`src/rtl/mem_port_arbiter_pkg.sv`:
```
// Shared types and defaults for the data-memory port arbiter.
package mem_port_arbiter_pkg;

  // Who owns the memory port this cycle.
  typedef enum logic {
    CPU_OWN = 1'b0,
    DMA_OWN = 1'b1
  } arb_state_t;

  // Defaults used when the CPU top level instantiates the arbiter.
  localparam int DATA_WIDTH_DEFAULT    = 48;
  localparam int ADDRESS_WIDTH_DEFAULT = 48;
  localparam int MAX_WAIT_DEFAULT      = 8;
  localparam int BURST_MAX_DEFAULT     = 16;

  // Bits needed to count 0..max_count-1 (never less than one bit).
  function automatic int count_width(input int max_count);
    int w;
    w = $clog2(max_count);
    return (w < 1) ? 1 : w;
  endfunction

endpackage

```
`src/rtl/mem_port_arbiter_if.sv`:
```
// Bundle of CPU, DMA and memory-side signals around the arbiter.
//
// DMA handshake: dmaReq is a request that, once raised, is held together with
// dmaWrite/dmaAddress/dmaWriteData until a cycle in which dmaGnt is high; that
// cycle is the beat. A granted read returns data one cycle later as a
// single-cycle dmaReadValid pulse with dmaReadData. There is no back-pressure
// on the read return. The CPU side has no handshake: cpuStall freezes the
// Memory stage, which keeps presenting the same access until cpuStall drops.
interface mem_port_arbiter_if #(
  parameter int DATA_WIDTH    = 48,
  parameter int ADDRESS_WIDTH = 48
);
  // Memory-stage side
  logic                     cpuActive;
  logic                     cpuWriteEnable;
  logic [ADDRESS_WIDTH-1:0] cpuAddress;
  logic [DATA_WIDTH-1:0]    cpuWriteData;
  logic [DATA_WIDTH-1:0]    cpuReadData;
  logic                     cpuStall;
  // DMA / loader side
  logic                     dmaReq;
  logic                     dmaWrite;
  logic [ADDRESS_WIDTH-1:0] dmaAddress;
  logic [DATA_WIDTH-1:0]    dmaWriteData;
  logic                     dmaGnt;
  logic [DATA_WIDTH-1:0]    dmaReadData;
  logic                     dmaReadValid;
  // Memory side
  logic                     memWriteEnable;
  logic [ADDRESS_WIDTH-1:0] memAddress;
  logic [DATA_WIDTH-1:0]    memWriteData;
  logic [DATA_WIDTH-1:0]    memReadData;

  // Arbiter view
  modport slave (
    input  cpuActive, cpuWriteEnable, cpuAddress, cpuWriteData,
    output cpuReadData, cpuStall,
    input  dmaReq, dmaWrite, dmaAddress, dmaWriteData,
    output dmaGnt, dmaReadData, dmaReadValid,
    output memWriteEnable, memAddress, memWriteData,
    input  memReadData
  );

  // Surrounding system view (pipeline, DMA engine, memory)
  modport master (
    output cpuActive, cpuWriteEnable, cpuAddress, cpuWriteData,
    input  cpuReadData, cpuStall,
    output dmaReq, dmaWrite, dmaAddress, dmaWriteData,
    input  dmaGnt, dmaReadData, dmaReadValid,
    input  memWriteEnable, memAddress, memWriteData,
    output memReadData
  );
endinterface

```
`src/rtl/mem_port_arbiter_sat_counter.sv`:
```
// Saturating up-counter with synchronous clear and terminal-count flag.
module sat_counter #(
  parameter int          WIDTH    = 4,
  parameter int unsigned TERMINAL = 15
) (
  input  logic             clk_i,
  input  logic             rst_i,
  input  logic             inc_i,
  input  logic             clr_i,
  output logic [WIDTH-1:0] count_o,
  output logic             tc_o
);
  localparam logic [WIDTH-1:0] TC_VALUE = WIDTH'(TERMINAL);

  logic [WIDTH-1:0] count_q, count_d;

  assign tc_o    = (count_q == TC_VALUE);
  assign count_o = count_q;

  // Clear wins over increment; the count holds once it reaches TERMINAL.
  always_comb begin
    count_d = count_q;
    if (clr_i) begin
      count_d = '0;
    end else if (inc_i && !tc_o) begin
      count_d = count_q + 1'b1;
    end
  end

  // Count register.
  always_ff @(posedge clk_i or posedge rst_i) begin
    if (rst_i) begin
      count_q <= '0;
    end else begin
      count_q <= count_d;
    end
  end
endmodule

```
`src/rtl/mem_port_arbiter.sv`:
```
// Shares the single-port data memory between the pipeline Memory stage and a
// DMA/loader port. CPU has priority; a starvation guard hands the DMA a
// bounded burst while the pipeline is frozen through cpuStall.
module mem_port_arbiter
  import mem_port_arbiter_pkg::*;
#(
  parameter int DATA_WIDTH    = DATA_WIDTH_DEFAULT,
  parameter int ADDRESS_WIDTH = ADDRESS_WIDTH_DEFAULT,
  parameter int MAX_WAIT      = MAX_WAIT_DEFAULT,
  parameter int BURST_MAX     = BURST_MAX_DEFAULT,
  localparam int WAIT_W       = count_width(MAX_WAIT),
  localparam int BEAT_W       = count_width(BURST_MAX)
) (
  input  logic              clock,
  input  logic              reset,
  mem_port_arbiter_if.slave bus,
  output arb_state_t        state_o,
  output logic [WAIT_W-1:0] wait_count_o,
  output logic [BEAT_W-1:0] beat_count_o
);
  arb_state_t state_q, state_d;

  logic                  dma_read_valid_q, dma_read_valid_d;
  logic [DATA_WIDTH-1:0] dma_read_data_q, dma_read_data_d;

  logic gnt_raw;
  logic stall_raw;
  logic sel_dma;
  logic contended;
  logic wait_hit;
  logic burst_exit;
  logic wait_inc, wait_clr, wait_tc;
  logic beat_inc, beat_clr, beat_tc;

  // DMA wants the port while the CPU is using it.
  assign contended = bus.dmaReq && bus.cpuActive;
  // The contended cycle that exhausts the DMA's patience.
  assign wait_hit  = (state_q == CPU_OWN) && contended && wait_tc;
  // Burst ends when the DMA goes quiet or its last allowed beat is granted.
  assign burst_exit = (state_q == DMA_OWN) &&
                      (!bus.dmaReq || (gnt_raw && beat_tc));

  assign wait_inc = contended;
  assign wait_clr = (state_q == DMA_OWN) || !contended || wait_hit;
  assign beat_inc = (state_q == DMA_OWN) && gnt_raw;
  assign beat_clr = (state_q == CPU_OWN) || burst_exit;

  sat_counter #(
    .WIDTH    (WAIT_W),
    .TERMINAL (MAX_WAIT - 1)
  ) u_wait_count (
    .clk_i   (clock),
    .rst_i   (reset),
    .inc_i   (wait_inc),
    .clr_i   (wait_clr),
    .count_o (wait_count_o),
    .tc_o    (wait_tc)
  );

  sat_counter #(
    .WIDTH    (BEAT_W),
    .TERMINAL (BURST_MAX - 1)
  ) u_beat_count (
    .clk_i   (clock),
    .rst_i   (reset),
    .inc_i   (beat_inc),
    .clr_i   (beat_clr),
    .count_o (beat_count_o),
    .tc_o    (beat_tc)
  );

  // Ownership state register.
  always_ff @(posedge clock or posedge reset) begin
    if (reset) begin
      state_q <= CPU_OWN;
    end else begin
      state_q <= state_d;
    end
  end

  // Ownership transitions: starvation enters a burst, burst end returns.
  always_comb begin
    state_d = state_q;
    case (state_q)
      CPU_OWN: if (wait_hit)   state_d = DMA_OWN;
      DMA_OWN: if (burst_exit) state_d = CPU_OWN;
      default: state_d = CPU_OWN;
    endcase
  end

  // Grant, stall and port routing decoded from the current owner.
  always_comb begin
    gnt_raw   = 1'b0;
    stall_raw = 1'b0;
    sel_dma   = 1'b0;
    case (state_q)
      CPU_OWN: begin
        gnt_raw = bus.dmaReq && !bus.cpuActive;
        sel_dma = gnt_raw;
      end
      DMA_OWN: begin
        gnt_raw   = bus.dmaReq;
        stall_raw = 1'b1;
        sel_dma   = 1'b1;
      end
      default: begin
        gnt_raw   = 1'b0;
        stall_raw = 1'b0;
        sel_dma   = 1'b0;
      end
    endcase
  end

  // Reset forces the handshake and write strobes low even mid-cycle.
  assign bus.dmaGnt         = gnt_raw && !reset;
  assign bus.cpuStall       = stall_raw && !reset;
  assign bus.memWriteEnable = !reset &&
                              (sel_dma ? (gnt_raw && bus.dmaWrite)
                                       : (bus.cpuActive && bus.cpuWriteEnable));
  assign bus.memAddress     = sel_dma ? bus.dmaAddress : bus.cpuAddress;
  assign bus.memWriteData   = sel_dma ? bus.dmaWriteData : bus.cpuWriteData;
  assign bus.cpuReadData    = bus.memReadData;

  assign bus.dmaReadValid = dma_read_valid_q;
  assign bus.dmaReadData  = dma_read_data_q;
  assign state_o          = state_q;

  // A granted read latches the memory word; the data holds until the next one.
  always_comb begin
    dma_read_valid_d = gnt_raw && !bus.dmaWrite;
    dma_read_data_d  = dma_read_data_q;
    if (dma_read_valid_d) begin
      dma_read_data_d = bus.memReadData;
    end
  end

  // Read-return registers.
  always_ff @(posedge clock or posedge reset) begin
    if (reset) begin
      dma_read_valid_q <= 1'b0;
      dma_read_data_q  <= '0;
    end else begin
      dma_read_valid_q <= dma_read_valid_d;
      dma_read_data_q  <= dma_read_data_d;
    end
  end
endmodule
```
`src/flat_wrapper.sv`:
```
// flat-port wrapper written by rule: the top's interface ports become plain ports
module mem_port_arbiter_flat import mem_port_arbiter_pkg::*;
#(
  parameter int DATA_WIDTH    = DATA_WIDTH_DEFAULT,
  parameter int ADDRESS_WIDTH = ADDRESS_WIDTH_DEFAULT,
  parameter int MAX_WAIT      = MAX_WAIT_DEFAULT,
  parameter int BURST_MAX     = BURST_MAX_DEFAULT,
  localparam int WAIT_W       = count_width(MAX_WAIT),
  localparam int BEAT_W       = count_width(BURST_MAX)
)
  (clock, reset, state_o, wait_count_o, beat_count_o, bus_cpuActive, bus_cpuWriteEnable, bus_cpuAddress, bus_cpuWriteData, bus_cpuReadData, bus_cpuStall, bus_dmaReq, bus_dmaWrite, bus_dmaAddress, bus_dmaWriteData, bus_dmaGnt, bus_dmaReadData, bus_dmaReadValid, bus_memWriteEnable, bus_memAddress, bus_memWriteData, bus_memReadData);
  mem_port_arbiter_if #(.DATA_WIDTH(DATA_WIDTH), .ADDRESS_WIDTH(ADDRESS_WIDTH)) bus_i ();
  input  logic clock;
  input  logic reset;
  output arb_state_t state_o;
  output logic [WAIT_W-1:0] wait_count_o;
  output logic [BEAT_W-1:0] beat_count_o;
  input wire logic [$bits(bus_i.cpuActive)-1:0] bus_cpuActive;
  input wire logic [$bits(bus_i.cpuWriteEnable)-1:0] bus_cpuWriteEnable;
  input wire logic [$bits(bus_i.cpuAddress)-1:0] bus_cpuAddress;
  input wire logic [$bits(bus_i.cpuWriteData)-1:0] bus_cpuWriteData;
  output wire logic [$bits(bus_i.cpuReadData)-1:0] bus_cpuReadData;
  output wire logic [$bits(bus_i.cpuStall)-1:0] bus_cpuStall;
  input wire logic [$bits(bus_i.dmaReq)-1:0] bus_dmaReq;
  input wire logic [$bits(bus_i.dmaWrite)-1:0] bus_dmaWrite;
  input wire logic [$bits(bus_i.dmaAddress)-1:0] bus_dmaAddress;
  input wire logic [$bits(bus_i.dmaWriteData)-1:0] bus_dmaWriteData;
  output wire logic [$bits(bus_i.dmaGnt)-1:0] bus_dmaGnt;
  output wire logic [$bits(bus_i.dmaReadData)-1:0] bus_dmaReadData;
  output wire logic [$bits(bus_i.dmaReadValid)-1:0] bus_dmaReadValid;
  output wire logic [$bits(bus_i.memWriteEnable)-1:0] bus_memWriteEnable;
  output wire logic [$bits(bus_i.memAddress)-1:0] bus_memAddress;
  output wire logic [$bits(bus_i.memWriteData)-1:0] bus_memWriteData;
  input wire logic [$bits(bus_i.memReadData)-1:0] bus_memReadData;
  assign bus_i.cpuActive = bus_cpuActive;
  assign bus_i.cpuWriteEnable = bus_cpuWriteEnable;
  assign bus_i.cpuAddress = bus_cpuAddress;
  assign bus_i.cpuWriteData = bus_cpuWriteData;
  assign bus_cpuReadData = bus_i.cpuReadData;
  assign bus_cpuStall = bus_i.cpuStall;
  assign bus_i.dmaReq = bus_dmaReq;
  assign bus_i.dmaWrite = bus_dmaWrite;
  assign bus_i.dmaAddress = bus_dmaAddress;
  assign bus_i.dmaWriteData = bus_dmaWriteData;
  assign bus_dmaGnt = bus_i.dmaGnt;
  assign bus_dmaReadData = bus_i.dmaReadData;
  assign bus_dmaReadValid = bus_i.dmaReadValid;
  assign bus_memWriteEnable = bus_i.memWriteEnable;
  assign bus_memAddress = bus_i.memAddress;
  assign bus_memWriteData = bus_i.memWriteData;
  assign bus_i.memReadData = bus_memReadData;
  mem_port_arbiter #(.DATA_WIDTH(DATA_WIDTH), .ADDRESS_WIDTH(ADDRESS_WIDTH), .MAX_WAIT(MAX_WAIT), .BURST_MAX(BURST_MAX)) u_core (.clock(clock), .reset(reset), .bus(bus_i), .state_o(state_o), .wait_count_o(wait_count_o), .beat_count_o(beat_count_o));
endmodule
```
`config.mk`:
```
export PLATFORM = asap7
export DESIGN_NAME = mem_port_arbiter_flat
export DESIGN_NICKNAME = d
export VERILOG_FILES = /design/src/rtl/mem_port_arbiter_pkg.sv /design/src/rtl/mem_port_arbiter_if.sv /design/src/rtl/mem_port_arbiter_sat_counter.sv /design/src/rtl/mem_port_arbiter.sv /design/src/flat_wrapper.sv
export SDC_FILE = /design/constraint.sdc
export NUM_CORES = 1
export LEC_CHECK = 0
export ABC_AREA = 1
export BUFFER_PORTS_ARGS = -buffer_cell BUFx2_ASAP7_75t_R
export CAP_MARGIN = 10
export CORE_ASPECT_RATIO = 0.6
export CORE_MARGIN = 1.2
export CORE_UTILIZATION = 48
export CORNER = WC
export CTS_BUF_LIST = BUFx4_ASAP7_75t_R
export DETAILED_ROUTE_END_ITERATION = 6
export PLACE_DENSITY = 0.95
export SKIP_LAST_GASP = 1
export SYNTH_ARGS = -nofsm -noshare
export SYNTH_HDL_FRONTEND = slang
export SYNTH_HIERARCHICAL = 1
export SYNTH_MINIMUM_KEEP_SIZE = 0
export SYNTH_SLANG_ARGS = --single-unit
export TNS_END_PERCENT = 20
```
`constraint.sdc`:
```
# times in ps, capacitances in fF
create_clock -name clock -period 1010 [get_ports clock]
set_clock_uncertainty 5 [all_clocks]
set_input_delay 0 -clock clock [delete_from_list [all_inputs] [get_ports clock]]
set_output_delay 0 -clock clock [all_outputs]
set_load 10 [all_outputs]
```
### Word-level counts from Yosys, hierarchy flattened

Cells that the tools add are included.
Widths: inputs -> output; s select.

| storage, ports and cells | value |
|---|---|
| flip-flop bits (word level) | 57 |
| word-level logic and storage cells | 51 |
| output and inout port bits | 204 |
| input port bits | 246 |

| operators by class | value |
|---|---|
| add/subtract/negate cells | 2 |
| equal/unequal tests | 2 |
| reduce and logical (&&, ||, !) cells | 28 |
| muxes and demuxes | 13 |
| bitwise logic cells | 1 |

Operators with widths:

| operator | count |
|---|---|
| $mux 48 | 2 |
| $logic_and 1x1->1 | 15 |
| $mux 4 | 2 |
| $logic_not 1->1 | 7 |
| $mux 3 | 2 |
| $pmux 1 s2 | 3 |
| $add 4x1->4 const B | 1 |
| $eq 4x4->1 const B | 1 |
| $logic_or 1x1->1 | 4 |
| $mux 1 | 4 |
| $reduce_bool 2->1 | 2 |
| $add 3x1->3 const B | 1 |
| $eq 3x3->1 const B | 1 |
| $not 1->1 | 1 |

### Longest topological paths before layout

Gate-level depths: netlist of the first run.

| logic depth | value |
|---|---|
| word-level depth | 8 |
| mapped depth | 9 |
| mapped depth without buffers | 8 |

### Cells and area by module

Netlist of the first run, hierarchy kept.

Modules (own cells, without submodules):

| module | cells an instance | area each (um2) | times used | seq. area each (um2) |
|---|---|---|---|---|
| mem_port_arbiter | 658 | 75.072 | 1 | 18.954 |
| sat_counter at u_core.u_beat_count | 31 | 4.024 | 1 | 1.516 |
| sat_counter at u_core.u_wait_count | 21 | 2.858 | 1 | 1.137 |

### Worst setup path before layout of the first run

No wires, ideal clock.

| path | value |
|---|---|
| kind | register to register |
| start point | reg u_core.u_beat_count.count_q[0] (netlist: u_core/u_beat_count/count_o[0]) |
| end point | reg u_core.u_beat_count.count_q[1] (netlist: u_core/u_beat_count/count_o[1]) |
| path slack | 563.1 ps |
| library setup time | 40.5 ps |
| arrival | 401.3 ps |
| data required time | 964.5 ps |
| cell stages (with the launch flop) | 10 |
| path buffers | 1 |
| period minus slack after synthesis | 446.9 ps |
| cells stage by stage | DFFASRHQNx1 -> NOR2x2 -> AND2x4 -> OR3x1 -> BUFx2 -> INVx1 -> OAI21x1 -> NOR2x1 -> OAI21x1 -> OAI21x1 |

| on the way | value |
|---|---|
| word-level cells in the longest chain between the ends | 6 |
| elaborated cells on any way between the ends | 11 |
| those cells by class | add/sub: 1; eq/ne: 1; mux: 2; reduce/logical: 7 |

Ends and longest elaborated chain:

| item | RTL line | RTL |
|---|---|---|
| start: declaration | mem_port_arbiter_sat_counter.sv:15 | `logic [WIDTH-1:0] count_q, count_d;` |
| start signal: assignment | mem_port_arbiter_sat_counter.sv:35 | `count_q <= count_d;` |
| $eq 4x4->1 (*) | mem_port_arbiter_sat_counter.sv:17 | `assign tc_o = (count_q == TC_VALUE);` |
| net u_core.beat_tc | mem_port_arbiter.sv:33 | `logic beat_inc, beat_clr, beat_tc;` |
| $logic_and 1x1->1 (*) | mem_port_arbiter.sv:41 | `(!bus.dmaReq \|\| (gnt_raw && beat_tc));` |
| $logic_or 1x1->1 (*) | mem_port_arbiter.sv:41 |  |
| $logic_and 1x1->1 (*) | mem_port_arbiter.sv:40 | `assign burst_exit = (state_q == DMA_OWN) &&` |
| $logic_or 1x1->1 (*) | mem_port_arbiter.sv:46 | `assign beat_clr = (state_q == CPU_OWN) \|\| burst_exit;` |
| net u_core.beat_clr | mem_port_arbiter.sv:33 |  |
| $mux 4 / $reduce_bool 2->1 (equally long branches) | n/a |  |

Mark *: on every way through the listed nets, which the timed path passes. The rest lies on a longest branch. The select of a mux whose other input is x is not followed.
A chain may end at the register's enable or synchronous reset.

### Final worst setup path of the first run

| path | value |
|---|---|
| start point | reg u_core.state_q (netlist: u_core/state_o) |
| end point | out bus_memWriteData[26] |

| on the way | value |
|---|---|
| word-level cells in the longest chain between the ends | 3 |

Ends and longest elaborated chain:

| item | RTL line | RTL |
|---|---|---|
| start: declaration | mem_port_arbiter.sv:21 | `arb_state_t state_q, state_d;` |
| start signal: assignment | mem_port_arbiter.sv:77 | `state_q <= state_d;` |
| $not 1->1 | mem_port_arbiter.sv:96 | `case (state_q)` |
| $pmux 1 s2 (*) | mem_port_arbiter.sv:96 |  |
| $mux 48 (*) | mem_port_arbiter.sv:121 | `assign bus.memWriteData = sel_dma ? bus.dmaWriteData : bus.cpuWriteData;` |
| end: declaration | flat_wrapper.sv:33 | `output wire logic [$bits(bus_i.memWriteData)-1:0] bus_memWriteData;` |

Every way passes the cells marked *; elsewhere a longest branch is shown, timed or not.

==> results.md, run 1 <==
| Metric | Value | Unit |
|:---|:---|:---|
| Run status | finished, final reports clean | - |
| Share of post-route cells with drive strength above 1 | 51.2 | % |
| Antenna fix cells | 0 | - |
| Footprint of the flip-flops and latches | 21.6 | sq um |
| Routed length on M4 | 459 | microns |
| Setup crit start kind | flop | - |
| Synthesized flop and latch total | 57 | - |
| CTS tree | done | - |
| Total Power | 245 | uW |
| Actual slew at the worst max-slew pin | 265 | ps |
| GRT Total Usage | 15.4 | % |
| Cell area after layout | 127 | sq um |
| Unrepaired setup endpoints after global routing | no | - |
| Detailed-routing wirelength on M2 | 853 | microns |
| Die height | 12.5 | microns |
| Crit path time final | 637 | ps |
| Placeable Area | 163 | sq um |
| Vias in the first global route | 8861 | - |
| Die outline area | 241 | sq um |
| Maximum fanout count along the critical path | 80 | - |
| Final period utilization | 63.1 | % |
| Slack of the critical path | 373 | ps |
| Buffer cell driving the clock tree root | BUFx4_ASAP7_75t_R | - |
| Post-detailed-route via-to-cell ratio | 6.44 | - |
| Number of instances in the synthesized netlist | 710 | - |
| Half-perimeter wire length after placement | 2360 | microns |
| Headroom to the max-slew limit | 17.3 | % |
| Required time of the critical path | 1005 | ps |
| Type of element capturing the critical path | primary output | - |
| Critical Setup Path Class | reg2out | - |
| DR vias | 8931 | - |
| Number of different library cells in the post-synthesis netlist | 22 | - |
| Multi-input combinational cell area | 45.0 | sq um |
| Count of fill cells added during filler insertion | 727 | - |
| Final core utilization | 77.6 | % |
| Clk sinks | 57 | - |
| DRC | 0 | - |
| Synth Cell Area | 82.0 | sq um |
| # port buffers | 449 | - |
| Leak Pwr | 1350 | nW |
| Total power density per cell area | 1940 | nW/um^2 |
| Die X | 19.3 | microns |
| Source-to-sink clock delay at the later pin of the worst-skew pair | 89 | ps |
| Clk slew on worst S/H paths | 34 | ps |
| Number of buffers created by CTS | 9 | - |
| DP Area | 112 | sq um |
| Proportion of synthesized chip area in sequential cells | 26.4 | % |
| Starting density of the core | 50.2 | % |
| Maximum clock rate | 1.57 | GHz |
| Largest vdd supply drop | 0.000790 | V |
| Sum of negative setup slack | 0 | ps |
| Setup violations, final | 0 | - |
| Antenna-violating nets left | 0 | - |
| Total Routed Length | 3110 | microns |
| Area added between synthesis and finish | 54.6 | % |
| Mean cell area of the mapped netlist | 0.115 | sq um |
| Cell row count | 36 | - |
| Post-detailed-route wirelength per cell | 2.24 | microns |
| Amount of wire on M3 after detailed routing | 1420 | microns |
| Overflow left after global routing | 0 | - |
| Max-capacitance violation count | 0 | - |
| Boundary pin count | 450 | - |
| First-pass GRT wire length | 4600 | microns |
| Number of synthesis warnings | 35 | - |
| Htree depth | 3 | - |
| Hold WC Path Type | in2reg | - |
| Number of nets in the finished design | 1557 | - |
| Deepest clock path buffer count | 2 | - |
| Pre-CTS setup slack | 477 | ps |
| Weighted congestion at the end of routability-driven global placement | 0.599 | - |
| Iteration count of the initial detailed-routing pass | 4 | - |
| Maximum number of pins on one net before global-route repair | 81 | - |
| Hold violation total from the final report | 0 | - |
| Number of violations reported at the end of detailed-routing iteration 0 | 134 | - |
| Crit path arrival time | 632 | ps |
| Max-slew violation count | 0 | - |
layer usage:
| metal | track usage [%] | up-vias | share of wire (%) |
|---|---|---|---|
| M1 | - | 3318 | - |
| M2 | 26.6 | 4469 | 27 |
| M3 | 31.2 | 820 | 45 |
| M4 | 9.49 | 320 | 15 |
| M5 | 8.62 | 2 | 12 |
| M6 | 0 | 2 | 0 |
| M7 | 0 | - | 0 |
power by group:
group          leakage (nW)  total (mW)  internal, mW  switching [mW]
Clock                  21.2      0.0347        0.0143          0.0204
Sequential              126      0.0518        0.0494         0.00232
Combinational          1210       0.159        0.0461           0.111
Total                  1350       0.245         0.110           0.134
cells in the final DEF, fill, tap and decap left out, types with 7 or more instances in the layout:
cell	synthesis	routed
OAI21x1_ASAP7_75t_R	55	55
TIEHIx1_ASAP7_75t_R	3	57
NOR2x1_ASAP7_75t_R	7	7
AOI21x1_ASAP7_75t_R	200	200
NAND3x1_ASAP7_75t_R	48	48
INVx2_ASAP7_75t_R	4	8
NAND2x1_ASAP7_75t_R	53	53
BUFx2_ASAP7_75t_R	79	631
DFFASRHQNx1_ASAP7_75t_R	57	57
BUFx4_ASAP7_75t_R	0	9
INVx1_ASAP7_75t_R	160	158
synthesized netlist by cell type:
cell type	number	area (sq um)
AOI21x1_ASAP7_75t_R	200	23.3
INVx1_ASAP7_75t_R	160	7.00
BUFx2_ASAP7_75t_R	79	5.76
DFFASRHQNx1_ASAP7_75t_R	57	21.6
OAI21x1_ASAP7_75t_R	55	6.42
NAND2x1_ASAP7_75t_R	53	4.64
NAND3x1_ASAP7_75t_R	48	7.70
BUFx3_ASAP7_75t_R	21	1.84
NOR2x1_ASAP7_75t_R	7	0.612
INVx2_ASAP7_75t_R	4	0.233
NOR2x2_ASAP7_75t_R	4	0.583
OR3x1_ASAP7_75t_R	4	0.350
AND2x2_ASAP7_75t_R	3	0.262
AND2x4_ASAP7_75t_R	3	0.437
TIEHIx1_ASAP7_75t_R	3	0.131
AND3x1_ASAP7_75t_R	2	0.175
NAND2x2_ASAP7_75t_R	2	0.292
AO21x1_ASAP7_75t_R	1	0.0875
BUFx4f_ASAP7_75t_R	1	0.117
BUFx6f_ASAP7_75t_R	1	0.146
INVx8_ASAP7_75t_R	1	0.146
OA21x2_ASAP7_75t_R	1	0.102
layout make-up:
cell class | instances | share of cell area, %
tie cells | 57 | 1.97
inverters | 165 | 5.87
flip-flops and latches | 57 | 17.1
well taps | 72 | 1.66
clock inverters | 6 | 0.345
multi-input cells | 383 | 35.5
clock buffers | 9 | 0.725
repair buffers | 638 | 36.9
state kept, by name (all words and copies together), names as in the netlist:
signal and cells:
u_core/bus.dmaReadData 48, u_core/u_beat_count/count_o 4, u_core/u_wait_count/count_o 3, u_core/bus.dmaReadValid 1
u_core/state_o 1
worst paths after layout:
path	from	to	slack [ps]	depth (start not counted)
worst max-delay path	u_core/state_o	bus_memWriteData[26]	373	5
worst min-delay path	bus_memReadData[19]	u_core/bus.dmaReadData[19]	11	6
worst max register to register	u_core/state_o	u_core/bus.dmaReadData[14]	451	7
worst min register to register	u_core/bus.dmaReadData[28]	u_core/bus.dmaReadData[28]	93	3
max in group asynchronous	reset	u_core/bus.dmaReadData[20]	768	6
min in group asynchronous	reset	u_core/u_beat_count/count_o[1]	18	5
logic make-up after synthesis:
group	Yosys count	share of synthesized area, %
and+or+nand+nor	126	18.4
AOI/OAI and AO/OA	257	36.5
other	3	0.160
DFF	57	26.4
buffers and inverters	267	18.6
through the flow:
stage / hold WS [ps] / std cells
3_5_place_dp: 30.7 / 1192
5_1_grt: 9.16 / 1387
2_1_floorplan: -22.3 / 764
3_3_place_gp: 30.1 / 1192
4_1_cts: 9.09 / 1387
6_report: 11.1 / 1387
repair_timing:
action	CTS	global route
hold buffers	180	0
gates resized for setup	0	0
setup buffers	0	0
endpoints found under the hold margin	84	0
critical path, stage by stage (launching register included):
cell,delay [ps]
DFFASRHQNx1_ASAP7_75t_R,100
BUFx6f_ASAP7_75t_R,119
BUFx2_ASAP7_75t_R,152
AOI21x1_ASAP7_75t_R,48
AOI21x1_ASAP7_75t_R,27
BUFx2_ASAP7_75t_R,68
(Power assumes the default switching activity.)
==> run 2: changes to the inputs <==
ABC_AREA = 0   (was 1)
CORE_UTILIZATION = 42   (was 48)
PLACE_DENSITY = 0.94   (was 0.95)
clock period = 610 ps   (was 1010 ps; I/O delays follow)
==> run 2 against run 1 <==
  * Design area decreased by 19%
  * Power rose by 61%
  * Register-to-register slack got worse by 280 ps
  * Global-route usage down 1.1 points
  * Sequential share of layout area increased by 4.0 points
  * Sequential cell count unchanged
  * Final cell count shrank 20%
  * Non-clock buffer count shrank 119
  * Critical path depth shrank 1
  * Count of clock-buffer cells in the layout grew 2
  * Wire length down 5.6%
  * Largest cell class unchanged
==> results.md, run 2 <==
| Metric | Value | Unit | vs previous |
|:---|:---|:---|:---|
| Post-detailed-route via-to-cell ratio | 7.31 | - | +14% |
| Unrepaired setup endpoints after global routing | no | - |  |
| Total power density per cell area | 3860 | nW/um^2 | +99% |
| Run status | finished, final reports clean | - |  |
| Placeable Area | 154 | sq um | -5.6% |
| Maximum clock rate | 1.78 | GHz |  |
| # port buffers | 449 | - | unchanged |
| Number of synthesis warnings | 35 | - | unchanged |
| Pre-CTS setup slack | 158 | ps | -319 ps |
| Post-detailed-route wirelength per cell | 2.64 | microns | +18% |
| Half-perimeter wire length after placement | 2310 | microns | -2.0% |
| GRT Total Usage | 14.3 | % | -1.1 points |
| Net load switching power | 199 | uW | +48% |
| Clk sinks | 57 | - | unchanged |
| Overflow left after global routing | 0 | - | unchanged |
| Share of post-route cells with drive strength above 1 | 70.9 | % | +20 points |
| Switching power as a share of total power | 50.2 | % | -4.5 points |
| Amount of wire on M3 after detailed routing | 1210 | microns | -14% |
| Hold violation total from the final report | 0 | - | unchanged |
| Sequential fraction of design power | 23.7 | % | +2.6 points |
| Number of violations reported at the end of detailed-routing iteration 0 | 292 | - | +120% |
| Clk slew on worst S/H paths | 29 | ps | -5 ps |
| Die X | 18.8 | microns | -2.4% |
| Number of nets in the finished design | 1283 | - | -18% |
| Routed length on M4 | 569 | microns | +24% |
| Buffer cell driving the clock tree root | BUFx4_ASAP7_75t_R | - |  |
| DP Area | 96.8 | sq um | -14% |
| Maximum fanout count along the critical path | 88 | - | +10% |
| Setup violations, final | 0 | - | unchanged |
| Max-slew violation count | 0 | - | unchanged |
| Most used cells in the layout excluding fill and tap cells | 512 x BUFx2_ASAP7_75t_R, 99 x OA211x2_ASAP7_75t_R, 64 x INVx1_ASAP7_75t_R | - |  |
| Fraction of post-synthesis cell area in the top cell type by area | 31.9 | % | +3.4 points |
| Top cells by instance count after synthesis | 99 x OA211x2_ASAP7_75t_R, 97 x BUFx2_ASAP7_75t_R, 65 x INVx1_ASAP7_75t_R | - |  |
| Relative contribution of combinational cells to total power | 61.8 | % | -2.9 points |
| Number of instances in the synthesized netlist | 565 | - | -20% |
| Vias in the first global route | 7419 | - | -16% |
| Starting density of the core | 44.0 | % | -6.2 points |
| Total Power | 396 | uW | +61% |
| Total of cells resized after clock tree synthesis | 0 | - | unchanged |
| Weighted congestion at the end of routability-driven global placement | 0.610 | - | +1.8% |
| Final core utilization | 66.5 | % | -11 points |
| Critical Setup Path Class | reg2out | - |  |
| Leading cell type in the layout, fill and taps excluded | BUFx2_ASAP7_75t_R | - |  |
| Count of fill cells added during filler insertion | 814 | - | +12% |
| Required time of the critical path | 605 | ps | -400 ps |
| Share of power burned in the clock network | 14.4 | % | +0.2 points |
| Synthesized flop and latch total | 57 | - | unchanged |
| Cell row count | 35 | - | -2.8% |
| Sum of negative setup slack | 0 | ps | unchanged |
| Antenna-violating nets left | 0 | - | unchanged |
| Synth Cell Area | 67.8 | sq um | -17% |
| Maximum number of pins on one net before global-route repair | 107 | - | +32% |
| Number of flip-flops in the largest register | 48 | - | unchanged |
| Detailed-routing wirelength on M2 | 797 | microns | -6.6% |
| Total Routed Length | 2940 | microns | -5.6% |
| Antenna fix cells | 0 | - | unchanged |
| Slack of the critical path | 49.6 | ps | -323 ps |
| Max-capacitance violation count | 0 | - | unchanged |
| Setup repair bufs after CTS | 0 | - | unchanged |
| Area leader, netlist | DFFASRHQNx1_ASAP7_75t_R | - |  |
| Setup crit start kind | flop | - |  |
| Area added between synthesis and finish | 51.3 | % |  |
| Proportion of synthesized chip area in sequential cells | 31.9 | % | +5.5 points |
| Leak Pwr | 1100 | nW | -19% |
| Fraction of registers with async set/reset | 100 | % | unchanged |
| Mean cell area of the mapped netlist | 0.120 | sq um | +3.9% |
| Internal Power | 196 | uW | +78% |
| Actual slew at the worst max-slew pin | 273 | ps | +8.34 ps |
| Iteration count of the initial detailed-routing pass | 4 | - | unchanged |
| Boundary pin count | 450 | - | unchanged |
| Post-CTS Hold Fix Bufs | 55 | - | -69% |
| Number of different library cells in the post-synthesis netlist | 27 | - | +23% |
| DRC | 0 | - | unchanged |
| Crit path arrival time | 555 | ps | -77 ps |
| Deepest clock path buffer count | 2 | - | unchanged |
| Headroom to the max-slew limit | 14.7 | % | -2.6 points |
| Most frequent cell after synthesis | OA211x2_ASAP7_75t_R | - |  |
| Source-to-sink clock delay at the later pin of the worst-skew pair | 87 | ps | -2 ps |
| Hold WC Path Type | in2reg | - |  |
| Largest vdd supply drop | 0.00214 | V | +170% |
| Die outline area | 230 | sq um | -4.6% |
| Cell area after layout | 103 | sq um | -19% |
| First-pass GRT wire length | 4130 | microns | -10% |
| Htree depth | 3 | - | unchanged |
| Main area contributors after synthesis | DFFASRHQNx1_ASAP7_75t_R 32%, OA211x2_ASAP7_75t_R 17%, BUFx2_ASAP7_75t_R 10%, OA21x2_ASAP7_75t_R 7.7%, OR4x1_ASAP7_75t_R 7.4% | - |  |
| Crit path time final | 560 | ps |  |
| Die height | 12.2 | microns | -2.3% |
| Dominant register cell in the synthesized netlist | DFFASRHQNx1_ASAP7_75t_R | - |  |
| Type of element capturing the critical path | primary output | - |  |
| DR vias | 8124 | - | -9.0% |
| Number of buffers created by CTS | 9 | - | unchanged |
| Final period utilization | 91.9 | % |  |
| CTS tree | done | - |  |
run 2: power by group through the flow:
stage	clock network (mW)	registers (mW)	logic, mW
5_1_grt	0.0601	0.0945	0.251
6_report	0.0570	0.0939	0.245
2_1_floorplan	0	0.0952	0.182
3_5_place_dp	0	0.0956	0.239
3_3_place_gp	0	0.0952	0.238
4_1_cts	0.0572	0.0939	0.244
run 2: logic make-up (layout without fill, tap and decap cells):
kind of cell / count (synthesis) / count (layout) / synth area share, %
other cells: 3 / 57 / 0.194
compound gates: 253 / 253 / 39.4
simple gates: 70 / 70 / 10.3
buf+inv: 182 / 604 / 18.2
flops: 57 / 57 / 31.9
run 2: layout make-up:
class | count | area [sq um] | area share (%)
inverter | 70 | 3.24 | 3.16
tie | 57 | 2.49 | 2.43
clock buffer | 11 | 1.12 | 1.09
sequential | 57 | 21.6 | 21.1
clock inverter | 4 | 0.248 | 0.242
timing repair buffer | 519 | 38.1 | 37.1
tap | 70 | 2.04 | 1.99
multi-input combinational | 323 | 33.7 | 32.9
run 2: final timing paths:
path	start	endpoint	slack [ps]	depth (start not counted)
setup reg to reg	u_core/state_o	u_core/u_beat_count/count_o[2]	171	6
hold / removal	bus_memReadData[12]	u_core/bus.dmaReadData[12]	4	4
max in group asynchronous	reset	u_core/bus.dmaReadData[45]	386	6
hold reg to reg	u_core/bus.dmaReadData[44]	u_core/bus.dmaReadData[44]	100	2
min in group asynchronous	reset	u_core/u_beat_count/count_o[1]	6	5
setup / recovery	u_core/state_o	bus_memAddress[28]	50	4
run 2: per-layer routing:
metal | track usage [%] | part of all wire [%] | up-vias
M4 | 8.84 | 19 | 318
M1 | - | - | 2872
M2 | 27.8 | 27 | 3959
M5 | 8.61 | 12 | 2
M3 | 25.9 | 41 | 971
M6 | 0 | 0 | 2
M7 | 0 | 0 | -
run 2: worst max-delay path, cell delays in order (launching register included):
cell	delay [ps]
DFFASRHQNx1_ASAP7_75t_R	126
BUFx3_ASAP7_75t_R	110
OA211x2_ASAP7_75t_R	112
AO21x2_ASAP7_75t_R	41
BUFx2_ASAP7_75t_R	55
run 2: through the flow:
| stage | hold WS (ps) | instances |
|---|---|---|
| finish | 4.04 | 1111 |
| global route | 0.0642 | 1111 |
| CTS | 0.351 | 1106 |
| detailed placement | 16.1 | 1036 |
| global placement | 15.6 | 1036 |
| floorplan | -22.3 | 619 |
==> run 3: changes to the inputs <==
CORE_UTILIZATION = 41   (was 42)
CTS_BUF_LIST = not set   (was BUFx4_ASAP7_75t_R)
CTS_CLUSTER_SIZE = 30   (was not set)
PLACE_DENSITY = 0.93   (was 0.94)
==> run 3 against run 2 <==
  * Setup slack worse by 14 ps
  * Wire length up 0.17%
  * Final cell count up 1.4%
  * Die area up 2.0%
  * First-iteration DRC count up 27%
  * Power up 4.7%
  * Global-route usage down 0.37 points
  * Combinational power about the same
  * Clock power up 31%
==> results.md, run 3 (synthesis results as in run 2) <==
| Metric | Value | Unit | vs previous |
|:---|:---|:---|:---|
| Run status | finished, final reports clean | - |  |
| Critical Setup Path Class | reg2out | - |  |
| Total power density per cell area | 3980 | nW/um^2 | +3.1% |
| Post-detailed-route via-to-cell ratio | 7.32 | - | about the same |
| CTS tree | done | - |  |
| Buffer cell driving the clock tree root | BUFx4_ASAP7_75t_R | - |  |
| Maximum clock rate | 1.74 | GHz | -2.4% |
| Maximum number of pins on one net before global-route repair | 110 | - | +2.8% |
| Type of element capturing the critical path | primary output | - |  |
| Post-detailed-route wirelength per cell | 2.61 | microns | -1.2% |
| Antenna fix cells | 0 | - | unchanged |
| Setup crit start kind | flop | - |  |
| Number of nets in the finished design | 1295 | - | +0.94% |
| Iteration count of the initial detailed-routing pass | 4 | - | unchanged |
| Unrepaired setup endpoints after global routing | no | - |  |
| Cell area after layout | 104 | sq um | +1.5% |
| Weighted congestion at the end of routability-driven global placement | 0.615 | - | +0.85% |
| Max-capacitance violation count | 0 | - | unchanged |
| R2R depth | 4 | - | -2 |
| DR vias | 8238 | - | +1.4% |
| Total Power | 414 | uW | +4.7% |
| Setup violations, final | 0 | - | unchanged |
| Headroom to the max-slew limit | 19.6 | % | +4.9 points |
| Largest vdd supply drop | 0.00236 | V | +10% |
| Area added between synthesis and finish | 53.7 | % |  |
| Worst Hold Depth | 4 | - | unchanged |
| Clk sinks | 57 | - | unchanged |
| Slack of the critical path | 36.1 | ps | -13.6 ps |
| Die outline area | 235 | sq um | +2.0% |
| DRC | 0 | - | unchanged |
| GRT Total Usage | 13.9 | % | -0.37 points |
| Starting density of the core | 42.2 | % | -1.8 points |
| Actual slew at the worst max-slew pin | 257 | ps | -15.7 ps |
| Leak Pwr | 1120 | nW | +2.5% |
| Boundary pin count | 450 | - | unchanged |
| Total Routed Length | 2940 | microns | +0.17% |
| Die X | 19.0 | microns | +1.1% |
| Hold WC Path Type | in2reg | - |  |
| Highest cell delay on the worst timing path | 160 | ps | +34 ps |
| Worst R2R End | u_core/bus.dmaReadData[46] | - |  |
| Crit path arrival time | 569 | ps | +14 ps |
| Count of fill cells added during filler insertion | 813 | - | -0.12% |
| Leading cell type in the layout, fill and taps excluded | BUFx2_ASAP7_75t_R | - |  |
| Cell chain of the critical path | BUFx4f > OA211x2 > AO21x2 > BUFx2 | - |  |
| Antenna-violating nets left | 0 | - | unchanged |
| Worst reg-to-reg setup slack | 125 | ps | -46 ps |
| Hold Crit Start | bus_memReadData[37] | - |  |
| Setup repair bufs after CTS | 0 | - | unchanged |
| Cell row count | 36 | - | +2.9% |
| End point of the worst hold path | u_core/bus.dmaReadData[37] | - |  |
| Most used cells in the layout excluding fill and tap cells | 523 x BUFx2_ASAP7_75t_R, 99 x OA211x2_ASAP7_75t_R, 64 x INVx1_ASAP7_75t_R | - |  |
| Half-perimeter wire length after placement | 2260 | microns | -2.3% |
| Required time of the critical path | 605 | ps | about the same |
| Vias in the first global route | 7466 | - | +0.63% |
| Deepest clock path buffer count | 2 | - | unchanged |
| Source-to-sink clock delay at the later pin of the worst-skew pair | 89 | ps | +2 ps |
| Htree depth | 3 | - | unchanged |
| Slowest-stage cell, CP | DFFASRHQNx1_ASAP7_75t_R | - |  |
| DP Area | 96.9 | sq um | +0.14% |
| Pre-CTS setup slack | 124 | ps | -33.9 ps |
| Crit path time final | 574 | ps | +13.6 ps |
| Sum of negative setup slack | 0 | ps | unchanged |
| Number of buffers created by CTS | 9 | - | unchanged |
| Placeable Area | 161 | sq um | +4.2% |
| Number of flip-flops in the largest register | 48 | - | unchanged |
| # port buffers | 449 | - | unchanged |
| Hold violation total from the final report | 0 | - | unchanged |
| Overflow left after global routing | 0 | - | unchanged |
| Number of violations reported at the end of detailed-routing iteration 0 | 372 | - | +27% |
| Maximum fanout count along the critical path | 84 | - | -4.5% |
| Clk slew on worst S/H paths | 32 | ps | +3 ps |
| Final period utilization | 94.1 | % | +2.2 points |
| Max-slew violation count | 0 | - | unchanged |
| Share of post-route cells with drive strength above 1 | 71.3 | % | +0.36 points |
| Launching point of the worst reg2reg path | u_core/state_o | - |  |
| First-pass GRT wire length | 4140 | microns | about the same |
| Die height | 12.4 | microns | +0.97% |
-- run 3: cell count changes in the layout (fill, tap and decap cells not counted), sizes merged --
| cell | before | now |
|---|---|---|
| INV | 74 | 73 |
| BUF | 530 | 544 |
-- run 3: power by group --
group | total, mW | switching [mW] | leakage, nW | internal (mW)
clock | 0.0745 | 0.0328 | 33.5 | 0.0417
combinational | 0.246 | 0.165 | 945 | 0.0800
sequential | 0.0937 | 0.00377 | 144 | 0.0898
-- run 3: timing repair --
action,4_1_cts,5_1_grt
endpoints found under the setup margin,0,36
gates resized for setup,0,2
endpoints found under the hold margin,62,7
hold buffers,65,7
-- run 3: worst max-delay path by stage --
stage	startpoint	endpoint	cells after the start
3_5_place_dp	u_core/state_o	bus_memAddress[30]	4
4_1_cts	u_core/state_o	bus_memAddress[30]	4
5_1_grt	u_core/state_o	bus_memAddress[28]	4
6_report	u_core/state_o	bus_memAddress[38]	4
3_3_place_gp	u_core/state_o	bus_memWriteData[37]	4
2_1_floorplan	u_core/state_o	u_core/u_beat_count/count_o[2]	7
-- run 3: cell type report --
class                   count  area, sq um  share of cell area, %
flip-flops and latches     57         21.6                   20.8
repair buffers            531         39.1                   37.5
tie cells                  57         2.49                   2.39
inverters                  70         3.24                   3.11
clock inverters             3        0.233                  0.224
multi-input cells         323         33.7                   32.4
well taps                  72         2.10                   2.02
clock buffers              13         1.68                   1.61
-- run 3: critical path, delay by kind of cell (launching register included) --
family | cells | cell delay (ps)
flip-flops | 1 | 160
buffers and inverters | 2 | 155
AO/OA/AOI/OAI | 2 | 142
-- run 3: stage by stage --
| step | hold WS, ps | instances | util (%) |
|---|---|---|---|
| global route | 0.0751 | 1126 | 64.8 |
| finish | 1.89 | 1126 | 64.8 |
| global placement | 16.6 | 1038 | 60.4 |
| floorplan | -22.3 | 619 | - |
| detailed placement | 17.3 | 1038 | 60.4 |
| CTS | 0.0701 | 1119 | 64.5 |
-- run 3: layer usage --
layer | track usage (%) | routed length (microns) | up-vias
M6 | 0 | 0 | 0
M1 | - | - | 2897
M4 | 8.18 | 514 | 329
M3 | 24.4 | 1190 | 982
M2 | 28.4 | 868 | 4030
M7 | 0 | 0 | -
M5 | 8.51 | 367 | 0
